This design was run with a modified .lib file in place of the original IHP SG13G2 PDK's. Gate delays, capacitances and power were changed (see the excerpt below), so these are not the results of the original IHP SG13G2. The PDK's .lef, .gds and wire RC files are unchanged.

==> src/rtl/calib_seq.sv <==
// calib_seq: calibration trigger sequencer for NCH channels.
// Synchronised requests start single or burst shots with delayed LCT/L1A.
module calib_seq #(
  parameter int NCH = 2,
  parameter int DW  = 12,
  parameter int PW  = 7,
  parameter int BW  = 8
) (
  input  logic           CLKCMS,
  input  logic           RST_N,
  input  logic           EN,
  input  logic [NCH-1:0] TRIG_EXT,
  input  logic [NCH-1:0] TRIG_CCB,
  input  logic           FPED,
  input  logic           RNDMGTRG,
  input  logic [PW-1:0]  PLS_WIDTH,
  input  logic [DW-1:0]  LCT_DLY,
  input  logic [DW-1:0]  L1A_DLY,
  input  logic [BW-1:0]  BURST_CNT,
  input  logic [DW-1:0]  BURST_GAP,
  output logic [NCH-1:0] PULSE,
  output logic           SYNCIP,
  output logic           CALLCT,
  output logic           CAL_GTRG,
  output logic           PEDESTAL,
  output logic           BUSY,
  output logic           SEQ_DONE,
  output logic [7:0]     DROP_CNT
);

  typedef enum logic [1:0] {
    IDLE,
    SHOT,
    GAP,
    DONE
  } state_t;

  state_t         r_state;
  state_t         w_nstate;
  logic [DW-1:0]  r_tcnt;
  logic [DW-1:0]  w_ntcnt;
  logic [BW-1:0]  r_shots;
  logic [BW-1:0]  w_nshots;

  logic [NCH-1:0] r_mask;
  logic [PW-1:0]  r_width;
  logic [DW-1:0]  r_lct;
  logic [DW-1:0]  r_l1a;
  logic [DW-1:0]  r_gap;
  logic [DW-1:0]  r_tend;

  logic [NCH-1:0] r_ext_s1;
  logic [NCH-1:0] r_ext_s2;
  logic [NCH-1:0] r_ext_d;
  logic           r_fped_s1;
  logic           r_fped_s2;
  logic           r_fped_d;

  logic [NCH-1:0] w_req_mask;
  logic           w_req;
  logic           w_fped_edge;
  logic           w_ped_rise;
  logic           w_abort;
  logic           w_accept;
  logic [PW-1:0]  w_width_in;
  logic [BW-1:0]  w_shots_in;
  logic [DW-1:0]  w_tend;

  logic [NCH-1:0] w_pulse;
  logic           w_sync;
  logic           w_lct;
  logic           w_l1a;
  logic           w_done;

  assign w_req_mask  = (r_ext_s2 & ~r_ext_d) | TRIG_CCB;
  assign w_req       = |w_req_mask;
  assign w_fped_edge = r_fped_s2 & ~r_fped_d;
  assign w_ped_rise  = w_fped_edge & ~PEDESTAL;
  assign w_abort     = (r_state != IDLE) & (~EN | w_ped_rise);
  assign w_accept    = (r_state == IDLE) & w_req & EN &
                       ~PEDESTAL & ~w_ped_rise;

  assign w_width_in = (PLS_WIDTH == '0) ? PW'(1) : PLS_WIDTH;
  assign w_shots_in = (BURST_CNT == '0) ? BW'(1) : BURST_CNT;

  // shot length is fixed at accept time: last tcnt of the shot
  always_comb begin
    w_tend = DW'(w_width_in) - DW'(1);
    if (LCT_DLY > w_tend) w_tend = LCT_DLY;
    if (L1A_DLY > w_tend) w_tend = L1A_DLY;
  end

  always_comb begin
    w_nstate = r_state;
    w_ntcnt  = r_tcnt;
    w_nshots = r_shots;
    w_pulse  = '0;
    w_sync   = 1'b0;
    w_lct    = 1'b0;
    w_l1a    = 1'b0;
    w_done   = 1'b0;
    unique case (r_state)
      IDLE: begin
        if (w_accept) begin
          w_nstate = SHOT;
          w_ntcnt  = '0;
          w_nshots = w_shots_in;
        end
      end
      SHOT: begin
        w_pulse = (r_tcnt < DW'(r_width)) ? r_mask : '0;
        w_sync  = (r_tcnt == '0);
        w_lct   = (r_tcnt == r_lct);
        w_l1a   = (r_tcnt == r_l1a);
        w_ntcnt = r_tcnt + DW'(1);
        if (r_tcnt == r_tend) begin
          w_ntcnt = '0;
          if (r_shots > BW'(1)) begin
            w_nshots = r_shots - BW'(1);
            w_nstate = (r_gap == '0) ? SHOT : GAP;
          end else begin
            w_nstate = DONE;
          end
        end
      end
      GAP: begin
        w_ntcnt = r_tcnt + DW'(1);
        if (r_tcnt == r_gap - DW'(1)) begin
          w_nstate = SHOT;
          w_ntcnt  = '0;
        end
      end
      DONE: begin
        w_done   = 1'b1;
        w_nstate = IDLE;
      end
      default: w_nstate = IDLE;
    endcase
    if (w_abort) begin
      w_nstate = IDLE;
      w_ntcnt  = '0;
      w_pulse  = '0;
      w_sync   = 1'b0;
      w_lct    = 1'b0;
      w_l1a    = 1'b0;
      w_done   = 1'b0;
    end
  end

  always_ff @(posedge CLKCMS or negedge RST_N) begin
    if (!RST_N) begin
      r_state   <= IDLE;
      r_tcnt    <= '0;
      r_shots   <= '0;
      r_mask    <= '0;
      r_width   <= '0;
      r_lct     <= '0;
      r_l1a     <= '0;
      r_gap     <= '0;
      r_tend    <= '0;
      r_ext_s1  <= '0;
      r_ext_s2  <= '0;
      r_ext_d   <= '0;
      r_fped_s1 <= 1'b0;
      r_fped_s2 <= 1'b0;
      r_fped_d  <= 1'b0;
      PULSE     <= '0;
      SYNCIP    <= 1'b0;
      CALLCT    <= 1'b0;
      CAL_GTRG  <= 1'b0;
      PEDESTAL  <= 1'b0;
      BUSY      <= 1'b0;
      SEQ_DONE  <= 1'b0;
      DROP_CNT  <= '0;
    end else begin
      r_ext_s1  <= TRIG_EXT;
      r_ext_s2  <= r_ext_s1;
      r_ext_d   <= r_ext_s2;
      r_fped_s1 <= FPED;
      r_fped_s2 <= r_fped_s1;
      r_fped_d  <= r_fped_s2;
      r_state   <= w_nstate;
      r_tcnt    <= w_ntcnt;
      r_shots   <= w_nshots;
      if (w_accept) begin
        r_mask  <= w_req_mask;
        r_width <= w_width_in;
        r_lct   <= LCT_DLY;
        r_l1a   <= L1A_DLY;
        r_gap   <= BURST_GAP;
        r_tend  <= w_tend;
      end
      PULSE    <= w_pulse;
      SYNCIP   <= w_sync;
      CALLCT   <= w_lct;
      CAL_GTRG <= w_l1a | RNDMGTRG;
      PEDESTAL <= PEDESTAL ^ w_fped_edge;
      BUSY     <= (r_state != IDLE) & ~w_abort;
      SEQ_DONE <= w_done;
      if (w_req && r_state != IDLE && DROP_CNT != 8'hFF)
        DROP_CNT <= DROP_CNT + 8'd1;
    end
  end

endmodule

==> config.mk <==
export PLATFORM = ihp-sg13g2
export DESIGN_NAME = calib_seq
export DESIGN_NICKNAME = d
export VERILOG_FILES = /design/src/rtl/calib_seq.sv
export SDC_FILE = /design/constraint.sdc
export NUM_CORES = 1
export LEC_CHECK = 0
export BUFFER_PORTS_ARGS = -buffer_cell sg13g2_buf_2
export CAP_MARGIN = 20
export CORE_ASPECT_RATIO = 1.75
export CORE_MARGIN = 18
export CORE_UTILIZATION = 64
export DETAILED_ROUTE_END_ITERATION = 12
export GPL_TIMING_DRIVEN = 1
export LIB_FILES = /design/modified/sg13g2_stdcell_typ_1p20V_25C.lib
export PLACE_DENSITY = 0.88
export SETUP_SLACK_MARGIN = 0.1
export SYNTH_ARGS = -nofsm -noshare
export SYNTH_HDL_FRONTEND = slang
export SYNTH_SLANG_ARGS = --single-unit
==> constraint.sdc <==
create_clock -name CLKCMS -period 7.7 [get_ports CLKCMS]
set_clock_uncertainty 0.1 [all_clocks]
set_input_delay 1.925 -clock CLKCMS [delete_from_list [all_inputs] [get_ports CLKCMS]]
set_output_delay 1.925 -clock CLKCMS [all_outputs]
set_load 0.02 [all_outputs]
==> ihp-sg13g2_excerpts/config.mk <==
# Excerpt of ihp-sg13g2/config.mk
# The design's config.mk overrides what is set with ?=.
export DONT_USE_CELLS += \
sg13g2_lgcp_1 \
sg13g2_sighold \
sg13g2_slgcp_1 \
sg13g2_dfrbp_2
export CORE_MARGIN ?= 17.5
export PLACE_DENSITY ?= 0.65
export MIN_ROUTING_LAYER    ?= Metal2
export MAX_ROUTING_LAYER    ?= Metal5
==> ihp-sg13g2_excerpts/tech.lef <==
# Excerpt of ihp-sg13g2/lef/sg13g2_tech.lef
LAYER Metal1
  TYPE ROUTING ;
  DIRECTION HORIZONTAL ;
  PITCH 0.42 ;
  WIDTH 0.16 ;
END Metal1
LAYER Metal2
  TYPE ROUTING ;
  DIRECTION VERTICAL ;
  PITCH 0.48 ;
  WIDTH 0.20 ;
END Metal2
LAYER Metal3
  TYPE ROUTING ;
  DIRECTION HORIZONTAL ;
  PITCH 0.42 ;
  WIDTH 0.20 ;
END Metal3
LAYER Metal4
  TYPE ROUTING ;
  DIRECTION VERTICAL ;
  PITCH 0.48 ;
  WIDTH 0.20 ;
END Metal4
LAYER Metal5
  TYPE ROUTING ;
  DIRECTION HORIZONTAL ;
  PITCH 0.42 ;
  WIDTH 0.20 ;
END Metal5
# Excerpt of ihp-sg13g2/lef/sg13g2_stdcell.lef
SITE CoreSite
  CLASS CORE ;
  SIZE 0.48 BY 3.78 ;
END CoreSite
==> ihp-sg13g2_excerpts/setRC.tcl <==
# Excerpt of ihp-sg13g2/setRC.tcl
# Resistance in kohm and capacitance in pF, per um of wire. Final timing uses extracted values instead.
set_layer_rc -layer Metal2 -resistance 2.53519E-03 -capacitance 1.69121E-04
set_layer_rc -layer Metal3 -resistance 1.54329E-03 -capacitance 1.82832E-04
set_layer_rc -layer Metal4 -resistance 6.31424E-04 -capacitance 1.66454E-04
set_layer_rc -layer Metal5 -resistance 6.84051E-04 -capacitance 8.57431E-05
set_wire_rc -signal -resistance 2.07259E-03 -capacitance 1.73072E-04
set_wire_rc -clock -resistance 2.48603E-03 -capacitance 1.44812E-04
==> ihp-sg13g2_excerpts/modified/cells.lib <==
/* Modified .lib (not the original IHP SG13G2 values) */
/* Excerpt of the modified library that the flow read. It holds, for a selection of cell families,
   the type with the most instances after synthesis of the first run. Some cells of the worst setup
   path after synthesis of the first run are included. Delay tables are given for some arcs of that
   path, cut to the rows and columns near its slews and loads. Of an arc's conditions, only those
   that set its delay on the path are kept. Further tables are examples, with their first few index
   points only. Everything else is left out. */
/* /design/modified/sg13g2_stdcell_typ_1p20V_25C.lib (modified) */
library (sg13g2_stdcell_typ_1p20V_25C) {
  delay_model : table_lookup;
  capacitive_load_unit (1,pf);
  leakage_power_unit : "1pW";
  time_unit : "1ns";
  voltage_unit : "1V";
  input_threshold_pct_fall : 50;
  input_threshold_pct_rise : 50;
  nom_voltage : 1.2;
  output_threshold_pct_fall : 50;
  output_threshold_pct_rise : 50;
  slew_lower_threshold_pct_fall : 20;
  slew_lower_threshold_pct_rise : 20;
  slew_upper_threshold_pct_fall : 80;
  slew_upper_threshold_pct_rise : 80;
  power_lut_template (POWER_7x7ds1) {
    variable_1 : input_transition_time;
    variable_2 : total_output_net_capacitance;
  }
  lu_table_template (TIMING_DELAY_7x7ds1) {
    variable_1 : input_net_transition;
    variable_2 : total_output_net_capacitance;
  }
  power_lut_template (passive_POWER_7x1ds1) {
    variable_1 : input_transition_time;
  }
  cell (sg13g2_a21o_2) {
    area : 14.5152;
    pin (X) {
      direction : "output";
      function : "((A1*A2)+B1)";
      timing () {
        related_pin : "A1";
        timing_sense : positive_unate;
        timing_type : combinational;
        when : "!B1";
        cell_rise (TIMING_DELAY_7x7ds1) {
          index_1 ("0.0186, 0.0966");
          index_2 ("0.001, 0.0468");
          values ( \
            "0.0924191, 0.175204", \
            "0.132692, 0.216107" \
          );
        }
      }
    }
    pin (A1) {
      direction : "input";
      capacitance : 0.00263784;
    }
    pin (A2) {
      direction : "input";
      capacitance : 0.00263207;
    }
    pin (B1) {
      direction : "input";
      capacitance : 0.00250116;
    }
  }
  cell (sg13g2_a21oi_1) {
    area : 9.072;
    cell_leakage_power : 77.8444;
    pin (Y) {
      direction : "output";
      function : "!((A1*A2)+B1)";
    }
    pin (A1) {
      direction : "input";
      capacitance : 0.00274267;
    }
    pin (A2) {
      direction : "input";
      capacitance : 0.00277504;
    }
    pin (B1) {
      direction : "input";
      capacitance : 0.00261924;
    }
  }
  cell (sg13g2_and2_1) {
    area : 9.072;
    cell_leakage_power : 66.0528;
    pin (X) {
      direction : "output";
      function : "(A*B)";
    }
    pin (A) {
      direction : "input";
      capacitance : 0.00203405;
    }
    pin (B) {
      direction : "input";
      capacitance : 0.0020289;
    }
  }
  cell (sg13g2_and4_1) {
    area : 14.5152;
    pin (X) {
      direction : "output";
      function : "(A*B*C*D)";
      timing () {
        related_pin : "B";
        timing_sense : positive_unate;
        timing_type : combinational;
        cell_rise (TIMING_DELAY_7x7ds1) {
          index_1 ("0.0966, 0.174, 0.3294");
          index_2 ("0.001, 0.0234, 0.039");
          values ( \
            "0.232428, 0.356007, 0.423255", \
            "0.267229, 0.39297, 0.460492", \
            "0.321289, 0.451397, 0.519439" \
          );
        }
      }
    }
    pin (A) {
      direction : "input";
      capacitance : 0.00189582;
    }
    pin (B) {
      direction : "input";
      capacitance : 0.00199663;
    }
    pin (C) {
      direction : "input";
      capacitance : 0.00199295;
    }
    pin (D) {
      direction : "input";
      capacitance : 0.00199932;
    }
  }
  cell (sg13g2_buf_1) {
    area : 7.2576;
    cell_leakage_power : 50.7458;
    pin (X) {
      direction : "output";
      function : "A";
    }
    pin (A) {
      direction : "input";
      capacitance : 0.00217285;
    }
  }
  cell (sg13g2_buf_16) {
    area : 45.36;
    pin (X) {
      direction : "output";
      function : "A";
      timing () {
        related_pin : "A";
        timing_sense : positive_unate;
        timing_type : combinational;
        cell_fall (TIMING_DELAY_7x7ds1) {
          index_1 ("0.0186, 0.0966, 0.174");
          index_2 ("0.001, 0.3744");
          values ( \
            "0.0732226, 0.15029", \
            "0.116182, 0.19475", \
            "0.144705, 0.225642" \
          );
        }
      }
    }
    pin (A) {
      direction : "input";
      capacitance : 0.0163679;
    }
  }
  cell (sg13g2_dfrbpq_1) {
    area : 48.9888;
    cell_leakage_power : 214.417;
    pin (Q) {
      direction : "output";
      function : "IQ";
      timing () {
        related_pin : "CLK";
        timing_sense : non_unate;
        timing_type : rising_edge;
        cell_rise (TIMING_DELAY_7x7ds1) {
          index_1 ("0.0186, 0.0966, 0.174");
          index_2 ("0.001, 0.0234, 0.039");
          values ( \
            "0.175069, 0.248143, 0.296657", \
            "0.217149, 0.290866, 0.33951", \
            "0.245898, 0.31948, 0.368112" \
          );
        }
      }
    }
    pin (CLK) {
      direction : "input";
      capacitance : 0.00271429;
      internal_power () {
        rise_power (passive_POWER_7x1ds1) {
          index_1 ("0.0186, 0.0966");
          values ( \
            "0.0122619, 0.0118332" \
          );
        }
      }
    }
    pin (D) {
      direction : "input";
      capacitance : 0.00139123;
    }
    pin (RESET_B) {
      direction : "input";
      capacitance : 0.00498493;
    }
    ff (IQ,IQN) {
      clear : "RESET_B'";
      clocked_on : "CLK";
      next_state : "D";
    }
  }
  cell (sg13g2_inv_1) {
    area : 5.4432;
    cell_leakage_power : 36.5419;
    pin (Y) {
      direction : "output";
      function : "!(A)";
      timing () {
        related_pin : "A";
        timing_sense : negative_unate;
        timing_type : combinational;
        cell_rise (TIMING_DELAY_7x7ds1) {
          index_1 ("0.0186, 0.0966");
          index_2 ("0.001, 0.0234");
          values ( \
            "0.0180969, 0.0747093", \
            "0.0350534, 0.112094" \
          );
        }
      }
    }
    pin (A) {
      direction : "input";
      capacitance : 0.00223661;
    }
  }
  cell (sg13g2_mux2_1) {
    area : 18.144;
    cell_leakage_power : 115.779;
    pin (X) {
      direction : "output";
      function : "(!S*A0)+(S*A1)";
      timing () {
        related_pin : "A0";
        timing_sense : positive_unate;
        timing_type : combinational;
        cell_rise (TIMING_DELAY_7x7ds1) {
          index_1 ("0.0186, 0.0966, 0.174");
          index_2 ("0.001, 0.0234");
          values ( \
            "0.0800954, 0.151691", \
            "0.1161, 0.188033", \
            "0.1406, 0.213439" \
          );
        }
      }
      internal_power () {
        related_pin : "S";
        rise_power (POWER_7x7ds1) {
          index_1 ("0.0186, 0.0966");
          index_2 ("0.001, 0.0234");
          values ( \
            "0.0131613, 0.0137132", \
            "0.0130289, 0.0135528" \
          );
        }
      }
    }
    pin (A0) {
      direction : "input";
      capacitance : 0.00197419;
    }
    pin (A1) {
      direction : "input";
      capacitance : 0.00204807;
    }
    pin (S) {
      direction : "input";
      capacitance : 0.00358572;
    }
  }
  cell (sg13g2_nand2_1) {
    area : 7.2576;
    cell_leakage_power : 35.7481;
    pin (Y) {
      direction : "output";
      function : "!(A*B)";
    }
    pin (A) {
      direction : "input";
      capacitance : 0.00204901;
    }
    pin (B) {
      direction : "input";
      capacitance : 0.00211447;
    }
  }
  cell (sg13g2_nand4_1) {
    area : 10.8864;
    pin (Y) {
      direction : "output";
      function : "!(A*B*C*D)";
      timing () {
        related_pin : "C";
        timing_sense : negative_unate;
        timing_type : combinational;
        cell_rise (TIMING_DELAY_7x7ds1) {
          index_1 ("0.0186, 0.0966, 0.174");
          index_2 ("0.001, 0.0234, 0.039");
          values ( \
            "0.0444441, 0.130172, 0.18813", \
            "0.0860377, 0.188317, 0.24745", \
            "0.110138, 0.235901, 0.300628" \
          );
        }
      }
    }
    pin (A) {
      direction : "input";
      capacitance : 0.00203843;
    }
    pin (B) {
      direction : "input";
      capacitance : 0.00213734;
    }
    pin (C) {
      direction : "input";
      capacitance : 0.00215064;
    }
    pin (D) {
      direction : "input";
      capacitance : 0.00212953;
    }
  }
  cell (sg13g2_nor2_1) {
    area : 7.2576;
    cell_leakage_power : 50.5833;
    pin (Y) {
      direction : "output";
      function : "!(A+B)";
      timing () {
        related_pin : "A";
        timing_sense : negative_unate;
        timing_type : combinational;
        cell_rise (TIMING_DELAY_7x7ds1) {
          index_1 ("0.0186, 0.0966, 0.174");
          index_2 ("0.001, 0.0234");
          values ( \
            "0.0566297, 0.233438", \
            "0.0885743, 0.275454", \
            "0.105932, 0.312115" \
          );
        }
      }
    }
    pin (A) {
      direction : "input";
      capacitance : 0.0026758;
    }
    pin (B) {
      direction : "input";
      capacitance : 0.00256877;
    }
  }
  cell (sg13g2_o21ai_1) {
    area : 9.072;
    cell_leakage_power : 51.9224;
    pin (Y) {
      direction : "output";
      function : "!((A1+A2)*B1)";
      timing () {
        related_pin : "A2";
        timing_sense : negative_unate;
        timing_type : combinational;
        cell_rise (TIMING_DELAY_7x7ds1) {
          index_1 ("0.0186, 0.0966, 0.174");
          index_2 ("0.001, 0.0234, 0.039");
          values ( \
            "0.064917, 0.240164, 0.359347", \
            "0.0975661, 0.279711, 0.399285", \
            "0.120482, 0.318342, 0.438402" \
          );
        }
      }
    }
    pin (A1) {
      direction : "input";
      capacitance : 0.0034727;
    }
    pin (A2) {
      direction : "input";
      capacitance : 0.00344082;
    }
    pin (B1) {
      direction : "input";
      capacitance : 0.00330592;
    }
  }
  cell (sg13g2_or4_1) {
    area : 14.5152;
    cell_leakage_power : 89.3585;
    pin (X) {
      direction : "output";
      function : "(A+B+C+D)";
      timing () {
        related_pin : "B";
        timing_sense : positive_unate;
        timing_type : combinational;
        cell_fall (TIMING_DELAY_7x7ds1) {
          index_1 ("0.0186, 0.0966");
          index_2 ("0.001, 0.0234, 0.039");
          values ( \
            "0.297373, 0.439943, 0.507572", \
            "0.340876, 0.483703, 0.551629" \
          );
        }
      }
    }
    pin (A) {
      direction : "input";
      capacitance : 0.00251021;
    }
    pin (B) {
      direction : "input";
      capacitance : 0.00242224;
    }
    pin (C) {
      direction : "input";
      capacitance : 0.00239046;
    }
    pin (D) {
      direction : "input";
      capacitance : 0.00231082;
    }
  }
  cell (sg13g2_xnor2_1) {
    area : 14.5152;
    cell_leakage_power : 91.5405;
    pin (Y) {
      direction : "output";
      function : "!(A^B)";
      internal_power () {
        related_pin : "B";
        rise_power (POWER_7x7ds1) {
          index_1 ("0.0186, 0.0966");
          index_2 ("0.001, 0.0234");
          values ( \
            "0.00684101, 0.00681258", \
            "0.00655102, 0.0066866" \
          );
        }
      }
    }
    pin (A) {
      direction : "input";
      capacitance : 0.00584666;
    }
    pin (B) {
      direction : "input";
      capacitance : 0.00529184;
    }
  }
  cell (sg13g2_xor2_1) {
    area : 14.5152;
    pin (X) {
      direction : "output";
      function : "(A^B)";
      timing () {
        related_pin : "B";
        timing_sense : positive_unate;
        timing_type : combinational;
        when : "!A";
        cell_rise (TIMING_DELAY_7x7ds1) {
          index_1 ("0.174, 0.3294");
          index_2 ("0.001, 0.0234");
          values ( \
            "0.17973, 0.364068", \
            "0.224055, 0.408845" \
          );
        }
      }
    }
    pin (A) {
      direction : "input";
      capacitance : 0.00597508;
    }
    pin (B) {
      direction : "input";
      capacitance : 0.00534103;
    }
  }
}
The following results are with the modified .lib, not the original.
* Word level (Yosys, flattened, before mapping)
Index checks and enable logic that the tools add are counted.
** Word-level totals
- Logic and storage cells :: 110
- Flip-flop bits (word level) :: 104
- Output and inout bits :: 16
** Operators by class
- Muxes and demuxes :: 31
- Bitwise operators :: 19
- Reductions and logical operators :: 14
- Add/subtract/negate cells :: 5
- $lt $le $gt $ge :: 4
- Equality and inequality tests :: 14
** Operators with widths (count)
- $mux 12 :: 6
- $eq 12x12->1 :: 4
- $pmux 12 s3 :: 1
- $mux 8 :: 4
- $gt 12x12->1 :: 2
- $logic_not 12->1 :: 2
- $mux 2 :: 9
- $pmux 8 s2 :: 1
- $add 12x1->12 const B :: 1
- $lt 12x7->1 :: 1
- $sub 12x1->12 const B :: 1
- $ne 3x3->1 const B :: 3
- $add 8x1->8 const B :: 1
- $and 1x1->1 :: 8
- $gt 8x1->1 const B :: 1
- $logic_not 8->1 :: 1
- $mux 1 :: 8
- $ne 8x8->1 const B :: 1
- $pmux 2 s4 :: 1
- $sub 7x1->8 const B :: 1
- $sub 8x1->8 const B :: 1
- $logic_not 7->1 :: 1
- $mux 7 :: 1
- $ne 2x2->1 const B :: 3
- 16 further kinds :: 24

* Logic depth before layout (Yosys ltp)
Gate-level depths: netlist of the first run.
- Depth in word-level cells :: 11
- Gate-level depth with buffers :: 17
- Depth with buffers taken out :: 11

* Worst setup path after synthesis of the first run
OpenSTA, ideal clock, no wires.
- Path type :: input port to flip-flop
- Start point :: input port PLS_WIDTH[2]
- End point :: register r_tend[10]
- Data arrival time :: 4222 ps
- Setup slack :: 3238 ps
- Library setup time :: 140 ps
- Required time :: 7460 ps
- Stages :: 15
- Cell sequence :: buf_16 or4_1 buf_4 o21ai_1 a21o_2 nand3_1 or2_1 a221oi_1 xor2_1 and4_1 buf_2 and2_2 buf_8 nand3_1 nand4_1
** Between the ends
- Longest elaborated chain between the ends :: 7
** RTL lines
- from (decl) :: RTL line 16 : input logic [PW-1:0] PLS_WIDTH,
- $logic_not 7->1 :: RTL line 83 : assign w_width_in = (PLS_WIDTH == '0) ? PW'(1) : PLS_WIDTH;
- $mux 7 * :: RTL line 83
- $sub 7x1->8 * :: RTL line 88 : w_tend = DW'(w_width_in) - DW'(1);
- $gt 12x12->1 :: RTL line 89 : if (LCT_DLY > w_tend) w_tend = LCT_DLY;
- $mux 12 * :: RTL line 89
- $gt 12x12->1 :: RTL line 90 : if (L1A_DLY > w_tend) w_tend = L1A_DLY;
- $mux 12 * :: RTL line 90
- to (signal assigned) :: RTL line 191 : r_tend <= w_tend;
- to (decl) :: RTL line 50 : logic [DW-1:0] r_tend;
Mark *: on every way between the ends. The rest lies on a longest branch, timed or not.
A chain may end at the register's enable or synchronous reset.

* Worst setup path after layout of the first run
- Start point :: input port PLS_WIDTH[2]
- End point :: register r_tend[0]
Same word-level chain as after synthesis.

* The excerpt's cells in the synthesized netlist of the first run
** Instances and area
- dfrbpq_1 :: count 104, area 5094.8 um^2
- o21ai_1 :: count 66, area 598.8 um^2
- nor2_1 :: count 56, area 406.4 um^2
- nand2_1 :: count 55, area 399.2 um^2
- a21oi_1 :: count 45, area 408.2 um^2
- xnor2_1 :: count 42, area 609.6 um^2
- buf_1 :: count 40, area 290.3 um^2
- inv_1 :: count 35, area 190.5 um^2
- mux2_1 :: count 34, area 616.9 um^2
- nand4_1 :: count 26, area 283.0 um^2
- xor2_1 :: count 25, area 362.9 um^2
- and2_1 :: count 21, area 190.5 um^2
- and4_1 :: count 5, area 72.6 um^2
- or4_1 :: count 5, area 72.6 um^2
- buf_16 :: count 1, area 45.4 um^2
- a21o_2 :: count 1, area 14.5 um^2
- other types (18) :: count 166, area 1794.0 um^2
- total :: count 727, area 11450.2 um^2

* Slew, load and delay along the worst setup path after synthesis of the first run
OpenSTA, ideal clock, no wires.
** Start of the path
- Path type :: input port to flip-flop
- Input arrival :: 1.9250 ns
** Arc by arc
- buf_16 :: pins A to X, edge in and out fall to fall, slew at the input 0.0000 ns, fanout 8, output load 0.0244 pF, cell delay 0.0678 ns, arrival at the output 1.9928 ns
- or4_1 :: pins B to X, edge in and out fall to fall, slew at the input 0.0231 ns, fanout 1, output load 0.0034 pF, cell delay 0.3152 ns, arrival at the output 2.3080 ns
- buf_4 :: pins A to X, edge in and out fall to fall, slew at the input 0.0711 ns, fanout 7, output load 0.0206 pF, cell delay 0.1176 ns, arrival at the output 2.4256 ns
- o21ai_1 :: pins A2 to Y, edge in and out fall to rise, slew at the input 0.0374 ns, fanout 2, output load 0.0048 pF, cell delay 0.1029 ns, arrival at the output 2.5285 ns
- a21o_2 :: pins A1 to X, edge in and out rise to rise, slew at the input 0.0958 ns, fanout 2, output load 0.0044 pF, cell delay 0.1385 ns, arrival at the output 2.6671 ns
- nand3_1 :: pins C to Y, edge in and out rise to fall, slew at the input 0.0318 ns, fanout 1, output load 0.0024 pF, cell delay 0.0932 ns, arrival at the output 2.7602 ns
- or2_1 :: pins A to X, edge in and out fall to fall, slew at the input 0.0772 ns, fanout 1, output load 0.0027 pF, cell delay 0.1963 ns, arrival at the output 2.9565 ns
- a221oi_1 :: pins B2 to Y, edge in and out fall to rise, slew at the input 0.0467 ns, fanout 4, output load 0.0139 pF, cell delay 0.2493 ns, arrival at the output 3.2058 ns
- xor2_1 :: pins B to X, edge in and out rise to rise, slew at the input 0.2574 ns, fanout 2, output load 0.0041 pF, cell delay 0.2288 ns, arrival at the output 3.4346 ns
- and4_1 :: pins B to X, edge in and out rise to rise, slew at the input 0.1092 ns, fanout 1, output load 0.0026 pF, cell delay 0.2467 ns, arrival at the output 3.6813 ns
- buf_2 :: pins A to X, edge in and out rise to rise, slew at the input 0.0566 ns, fanout 5, output load 0.0124 pF, cell delay 0.1065 ns, arrival at the output 3.7879 ns
- and2_2 :: pins A to X, edge in and out rise to rise, slew at the input 0.0446 ns, fanout 2, output load 0.0110 pF, cell delay 0.1646 ns, arrival at the output 3.9525 ns
- buf_8 :: pins A to X, edge in and out rise to rise, slew at the input 0.0680 ns, fanout 10, output load 0.0320 pF, cell delay 0.1068 ns, arrival at the output 4.0592 ns
- nand3_1 :: pins C to Y, edge in and out rise to fall, slew at the input 0.0365 ns, fanout 1, output load 0.0021 pF, cell delay 0.0926 ns, arrival at the output 4.1518 ns
- nand4_1 :: pins C to Y, edge in and out fall to rise, slew at the input 0.0639 ns, fanout 1, output load 0.0014 pF, cell delay 0.0702 ns, arrival at the output 4.2220 ns
** End of the path
- Data arrival time :: 4.2220 ns
- Required time :: 7.4600 ns
- Setup slack :: 3.2380 ns

The following results are with the modified .lib, not the original.
==> results of run 1 <==
[report_power, final]
part           switching (mW)  internal, mW  total [mW]
logic                   0.254         0.273       0.527
registers               0.102          1.10        1.20
clock network           0.152         0.339       0.491
[Yosys cell counts (all sizes together), types with 23 or more instances]
library cell  instances  area [sq um]
xor2                 25           363
nor2b                23           209
nand3                26           236
nor3                 24           232
dfrbpq              104          5090
xnor2                42           610
o21ai                66           599
mux2                 34           617
nand2                55           399
nand4                26           283
a21oi                45           408
nor2                 56           406
inv                  35           191
buf                  54           499
[worst max path at each step]
stage,from,to,cells after the start
floorplan,PLS_WIDTH[2],r_tend[10]$_DFFE_PN0P_,15
global placement,PLS_WIDTH[2],r_tend[0]$_DFFE_PN0P_,15
detailed placement,PLS_WIDTH[2],r_tend[0]$_DFFE_PN0P_,15
CTS,PLS_WIDTH[2],r_tend[0]$_DFFE_PN0P_,15
global route,PLS_WIDTH[2],r_tend[0]$_DFFE_PN0P_,15
finish,PLS_WIDTH[2],r_tend[0]$_DFFE_PN0P_,15
[stage by stage]
stage,utilization [%],cell area (sq um)
finish,73.4,12900
global route,73.4,12900
CTS,73.4,12900
detailed placement,68.7,12000
global placement,68.7,12000
floorplan,-,11500
[routing by layer]
metal / GRT usage, % / vias up / wire length [um]
Metal1: - / 2803 / -
Metal2: 32.7 / 2596 / 12800
Metal3: 12.6 / 368 / 7990
Metal4: 2.27 / 0 / 2670
Metal5: 0 / - / 0
[registers in the layout, indices dropped and copies added, names as in the netlist, 7 cells and up]
register and count:
r_l1a 12, r_lct 12, r_width 7, r_tcnt 12
DROP_CNT 8, r_shots 8, r_tend 12, r_gap 12
[final cells by class]
class | instances | area, sq um
flip-flops and latches | 104 | 5090
multi-input cells | 534 | 5670
fillers | 756 | 4660
inverters | 35 | 191
clock buffers | 25 | 822
repair buffers | 132 | 1090
[cells by family after synthesis]
| family | after synthesis | share of synthesized area (%) |
|---|---|---|
| simple gates | 295 | 23.9 |
| flops | 104 | 44.5 |
| compound gates | 138 | 11.7 |
| xor+xnor | 67 | 8.49 |
| buf+inv | 89 | 6.02 |
| mux | 34 | 5.39 |
[worst max-delay path: cells and delay by family]
family / cells / cell delay, ns
compound gates: 4 / 0.85
mux: 1 / 0.21
xor+xnor: 1 / 0.14
buf+inv: 4 / 0.74
simple gates: 5 / 1.36
==> impl_metrics.json, run 1 <==
{
  "status": "finished, violations left",
  "violations": "max-fanout violations",
  "worstHoldPathType": "reg -> reg",
  "clockBufferDepth": 2,
  "min_path_cells": 0,
  "clk_pin_slew_ns": 0.04,
  "hold_viol_final": 0,
  "dp.cells": 805,
  "synth-seq-cells": 104,
  "grt_pass1_wl_um": 36400,
  "p_total_mw": 2.22,
  "cts_buffers": 17,
  "synth_seq_area_share_pct": 44.5,
  "grt_pass1_vias": 5348,
  "fp.dieH_um": 213,
  "cts_setup_buffers": 0,
  "postRouteWirelength_um": 23500,
  "drt_iter0_drc": 639,
  "netlist_instances": 727,
  "setup_viol": 0,
  "drv_fanout": 1,
  "worstPathRequired_ns": 7.79,
  "yosys.cell_types.count": 34,
  "synth-main-ff-cell": "dfrbpq_1",
  "ir_drop_mv": 1.47,
  "syn_area_sq_mm": 0.0115,
  "io_pins": 76,
  "cts_tree": "built",
  "layout_commonest_cell": "dfrbpq_1",
  "grt_max_degree": 17,
  "dp_slack_ns": 2.29,
  "clock_latency_ns": 0.35,
  "worst_pin_slew_ns": 0.580,
  "grt_usage_pct": 11.1,
  "hpwlAfterDp_um": 18600,
  "overflow": 0,
  "avgViaCountPerCell": 6.95,
  "clock-sinks": 104,
  "power_density_mw_per_mm2": 173,
  "rr_worst_depth": 11,
  "rsz0062_at_grt": "no",
  "fin_cells": 830,
  "drc": 0,
  "cp_data_arrival_time_ns": 5.24,
  "place_congestion": 0.551,
  "holdPathEnd": "r_ext_s2[1]$_DFF_PN0_",
  "critPathLaunchType": "primary input",
  "reg2reg_slack_ns": 4.43,
  "syn2layout_area_growth_pct": 12.4,
  "n_tap_cell": 0,
  "num_antenna_cells": 0,
  "layout-drive-gt1-share_pct": 13.1,
  "dieWidth_um": 137,
  "cp_max_fo": 8,
  "whs_ns": 0.118,
  "crit_slowest_cell": "or4_1",
  "drv_cap": 0,
  "grt_antenna_before_repair": 0,
  "first_pass_iters": 5,
  "num_vias": 5767,
  "path_class": "in -> reg",
  "tns_ns": 0,
  "wl_per_cell_um": 28.3,
  "rr_endpoint": "r_tcnt[6]$_DFFE_PN0P_",
  "hold_start": "r_ext_s1[1]$_DFF_PN0_",
  "slew_headroom_pct": 76.9,
  "cp-end-kind": "register",
  "timing.fmax_mhz": 194,
  "start_util_pct": 65.3,
  "ant_nets": 0,
  "p_leak_nw": 187,
  "die_area_sq_mm": 0.0292,
  "hold_buffers": 0,
  "port_buffers": 75,
  "slowest_delay_ns": 0.50,
  "maxSlewViolCount": 0,
  "htreeDepth": 4,
  "synth-warning-count": 1,
  "crit_chain": "buf_2, or4_1, o21ai_1, a21o_2, nand4_1, o21ai_1, buf_1, buf_1, mux2_1, xnor2_1, nor3_1, and2_2, buf_1, nor3_1, a221oi_1",
  "setup_slack_ns": 2.55,
  "fin_nets": 884,
  "layout_common_cells": "104 x dfrbpq_1, 83 x buf_2, 66 x o21ai_1",
  "min_period_ns": 5.15,
  "syn_area_per_cell_sq_um": 15.8,
  "fin_crit_sh_pct": 66.9,
  "root_buffer": "buf_8",
  "r2r_start": "r_gap[1]$_DFFE_PN0P_",
  "crit_top_cell": "buf_1",
  "rows": 46,
  "syn_nets": 787,
  "ctsResizeCount": 0,
  "core_area_sq_mm": 0.0175
}
(Power assumes the default switching activity.)
==> run 2: changes to the inputs <==
ABC_AREA = 1   (was unset)
CORE_UTILIZATION = 59   (was 64)
PLACE_DENSITY = 0.82   (was 0.88)
clock period = 5.06 ns   (was 7.7 ns; I/O delays follow)
The following results are with the modified .lib, not the original.
==> run 2 against run 1 <==
  * The flow still finishes with violations (max-fanout violations)
  * Setup slack got worse by 1.5 ns
  * Via count fell by 5.3%
  * Flip-flop and latch count unchanged
  * Total power grew 56%
  * First-iteration DRC count fell by 33%
  * Clock-buffer cell count did not move
  * Largest cell class is now flip-flops and latches
==> impl_metrics.json, run 2 <==
{
  "status": "finished, violations left",
  "violations": "max-fanout violations",
  "post-synth-top-count-cell": "nand2_1",
  "rows": 47,
  "grt_pass1_vias": 5185,
  "layout_common_cells": "125 x nand2_1, 114 x inv_1, 104 x dfrbpq_1",
  "port_buffers": 75,
  "whs_ns": 0.120,
  "setup_viol": 0,
  "synthTopCellsByArea": "dfrbpq_1 46%, nand2_1 8.2%, xnor2_1 6.7%",
  "io_pins": 76,
  "cp-end-kind": "register",
  "ctsResizeCount": 0,
  "synth_comb_area_leader": "simple AND/OR/NAND/NOR gates",
  "path_class": "in -> reg",
  "crit_family": "simple AND/OR/NAND/NOR gates",
  "drt_iter0_drc": 428,
  "hold_start": "r_ext_s1[0]$_DFF_PN0_",
  "postRouteWirelength_um": 21200,
  "rr_worst_depth": 22,
  "layout_commonest_cell": "nand2_1",
  "fin_util_pct": 68.5,
  "stdcell_area_sq_mm": 0.0125,
  "route.metal4.wl_um": 2200,
  "clock-sinks": 104,
  "grt_max_degree": 17,
  "layout-drive-gt1-share_pct": 19.4,
  "rsz0062_at_grt": "no",
  "drv_fanout": 1,
  "synth_seq_area_share_pct": 46.2,
  "p_leak_nw": 214,
  "setup_slack_ns": 1.01,
  "netlist_instances": 765,
  "grt_usage_pct": 9.79,
  "syn2layout_area_growth_pct": 13.3,
  "syn_area_sq_mm": 0.0110,
  "syn_nets": 825,
  "n_tap_cell": 0,
  "cts_buffers": 17,
  "critPathLaunchType": "primary input",
  "routed-wl-metal3_um": 7400,
  "min_period_ns": 4.05,
  "dp_slack_ns": 0.762,
  "yosys-mux-area-fraction_pct": 1.64,
  "placed_area_sq_mm": 0.0117,
  "crit_buf_inv": 2,
  "place_congestion": 0.546,
  "clockBufferDepth": 2,
  "synth_xor_area_share_pct": 7.10,
  "cp_max_fo": 8,
  "wl_per_cell_um": 24.3,
  "synthSimpleGateAreaFrac_pct": 26.1,
  "grt_pass1_wl_um": 33700,
  "fin_nets": 926,
  "ys_top_cells_by_count": "125 x nand2_1, 114 x inv_1, 104 x dfrbpq_1",
  "synth_top_area_share_pct": 46.2,
  "timing.fmax_mhz": 247,
  "worstHoldPathType": "reg -> reg",
  "worstPathRequired_ns": 5.18,
  "ant_nets": 0,
  "drv_cap": 0,
  "power_density_mw_per_mm2": 276,
  "clock_latency_ns": 0.35,
  "synth-compound-area-share_pct": 10.6,
  "ir_drop_mv": 3.78,
  "crit_chain": "buf_2, nor2_2, nand3_1, nand2_2, nand2_2, nand3_1, nand2_1, nand2_1, nand3_1, nand2_2, nand2_2, nand2_2, nand2_2, o21ai_1, nand2_1, nand3_1, nor2b_2, nor2b_2, a21oi_2, buf_1, a21oi_2, nand2_2, nand2_2",
  "dieWidth_um": 139,
  "wl_metal2_um": 11600,
  "synth-seq-cells": 104,
  "drc": 0,
  "r2r_start": "r_gap[1]$_DFFE_PN0P_",
  "crit_slowest_cell": "nand3_1",
  "start_util_pct": 60.5,
  "fin_crit_sh_pct": 80.0,
  "synth-warning-count": 1,
  "die_area_sq_mm": 0.0302,
  "overflow": 0,
  "clk_pin_slew_ns": 0.03,
  "grt_antenna_before_repair": 0,
  "rr_endpoint": "r_tcnt[2]$_DFFE_PN0P_",
  "cp_data_arrival_time_ns": 4.17,
  "fillers": 878,
  "tns_ns": 0,
  "reg2reg_slack_ns": 2.15,
  "num_antenna_cells": 0,
  "crit_top_cell": "nand2_2",
  "yosysTopAreaCell": "dfrbpq_1",
  "holdPathEnd": "r_ext_s2[0]$_DFF_PN0_",
  "cts_setup_buffers": 0,
  "first_pass_iters": 5,
  "worst_pin_slew_ns": 0.356,
  "min_path_cells": 0,
  "slew_headroom_pct": 85.8,
  "maxSlewViolCount": 0,
  "core_area_sq_mm": 0.0182,
  "hold_buffers": 0,
  "root_buffer": "buf_8",
  "num_vias": 5459,
  "syn_area_per_cell_sq_um": 14.4,
  "hold_viol_final": 0,
  "fp.dieH_um": 217,
  "cts_tree": "built",
  "synth-main-ff-cell": "dfrbpq_1",
  "yosys.cell_types.count": 31,
  "slowest_delay_ns": 0.28,
  "avgViaCountPerCell": 6.26,
  "hpwlAfterDp_um": 17200,
  "htreeDepth": 4
}
## run 2: changes by cell type in the layout (fill, tap and decap cells not counted), moves of 13 or more
| cell | delta |
|---|---|
| a21oi_1 | -19 |
| and2_1 | -20 |
| buf_1 | -22 |
| inv_1 | +79 |
| mux2_1 | -24 |
| nand2_1 | +70 |
| nand2_2 | +38 |
| nand3_1 | +13 |
| nand4_1 | -14 |
| nor2_2 | +16 |
| xor2_1 | -22 |
## run 2: cells by family (layout without fill, tap and decap cells)
logic type | after synthesis | after routing
AOI/OAI and AO/OA | 118 | 118
xor gates and xnor gates | 54 | 54
buffers and inverters | 144 | 251
DFF | 104 | 104
muxes | 10 | 10
and+or+nand+nor | 335 | 335
## run 2: how the worst max path moves through the flow
| stage | startpoint | end | slack, ns | cells past startpoint |
|---|---|---|---|---|
| finish | PLS_WIDTH[1] | r_tend[5]$_DFFE_PN0P_ | 1.01 | 23 |
| CTS | PLS_WIDTH[1] | r_tend[4]$_DFFE_PN0P_ | 1.14 | 23 |
| detailed placement | PLS_WIDTH[1] | r_tend[8]$_DFFE_PN0P_ | 0.76 | 22 |
| global placement | PLS_WIDTH[1] | r_tend[6]$_DFFE_PN0P_ | 1.05 | 23 |
| floorplan | PLS_WIDTH[2] | r_tend[1]$_DFFE_PN0P_ | 1.56 | 26 |
| global route | PLS_WIDTH[1] | r_tend[7]$_DFFE_PN0P_ | 0.77 | 22 |
## run 2: through the flow
stage,instances,total power [mW]
CTS,872,3.46
floorplan,765,2.48
global placement,847,2.66
global route,872,3.62
detailed placement,847,2.71
finish,872,3.46
## run 2: per-layer routing
metal | GRT usage [%] | up-vias | part of all wire, %
Metal3 | 11.5 | 288 | 35
Metal4 | 1.47 | 4 | 10
Metal2 | 28.4 | 2433 | 55
Metal5 | 0 | - | 0.090
Metal1 | - | 2734 | -
## run 2: power by group
part	switching, mW	internal, mW
combinational	0.457	0.417
clock	0.227	0.516
sequential	0.135	1.70
## run 2: area by class of cell
| class | count | area (sq um) | share of cell area, % |
|---|---|---|---|
| Sequential cell | 104 | 5090 | 40.7 |
| Inverter | 116 | 639 | 5.11 |
| Multi-Input combinational cell | 517 | 5010 | 40.1 |
| Clock buffer | 25 | 822 | 6.57 |
| Timing Repair Buffer | 110 | 934 | 7.47 |
## run 2: worst register-to-register path: stages, from the launching register on
cell and delay [ns]:
dfrbpq_1 0.24, nor2_2 0.13, nand3_1 0.19, nor2_2 0.14, inv_1 0.06, nor2_2 0.09
nand2_2 0.09, nor2_2 0.09, nand2b_2 0.10, nor2_2 0.10, nand2b_2 0.09, nor2_2 0.09
inv_1 0.05, nand2_1 0.06, xnor2_1 0.14, nand4_1 0.17, nand3_1 0.09, nand2_1 0.07
nand2_1 0.08, nand2_2 0.12, nor2_2 0.19, buf_1 0.20, nor3_1 0.08
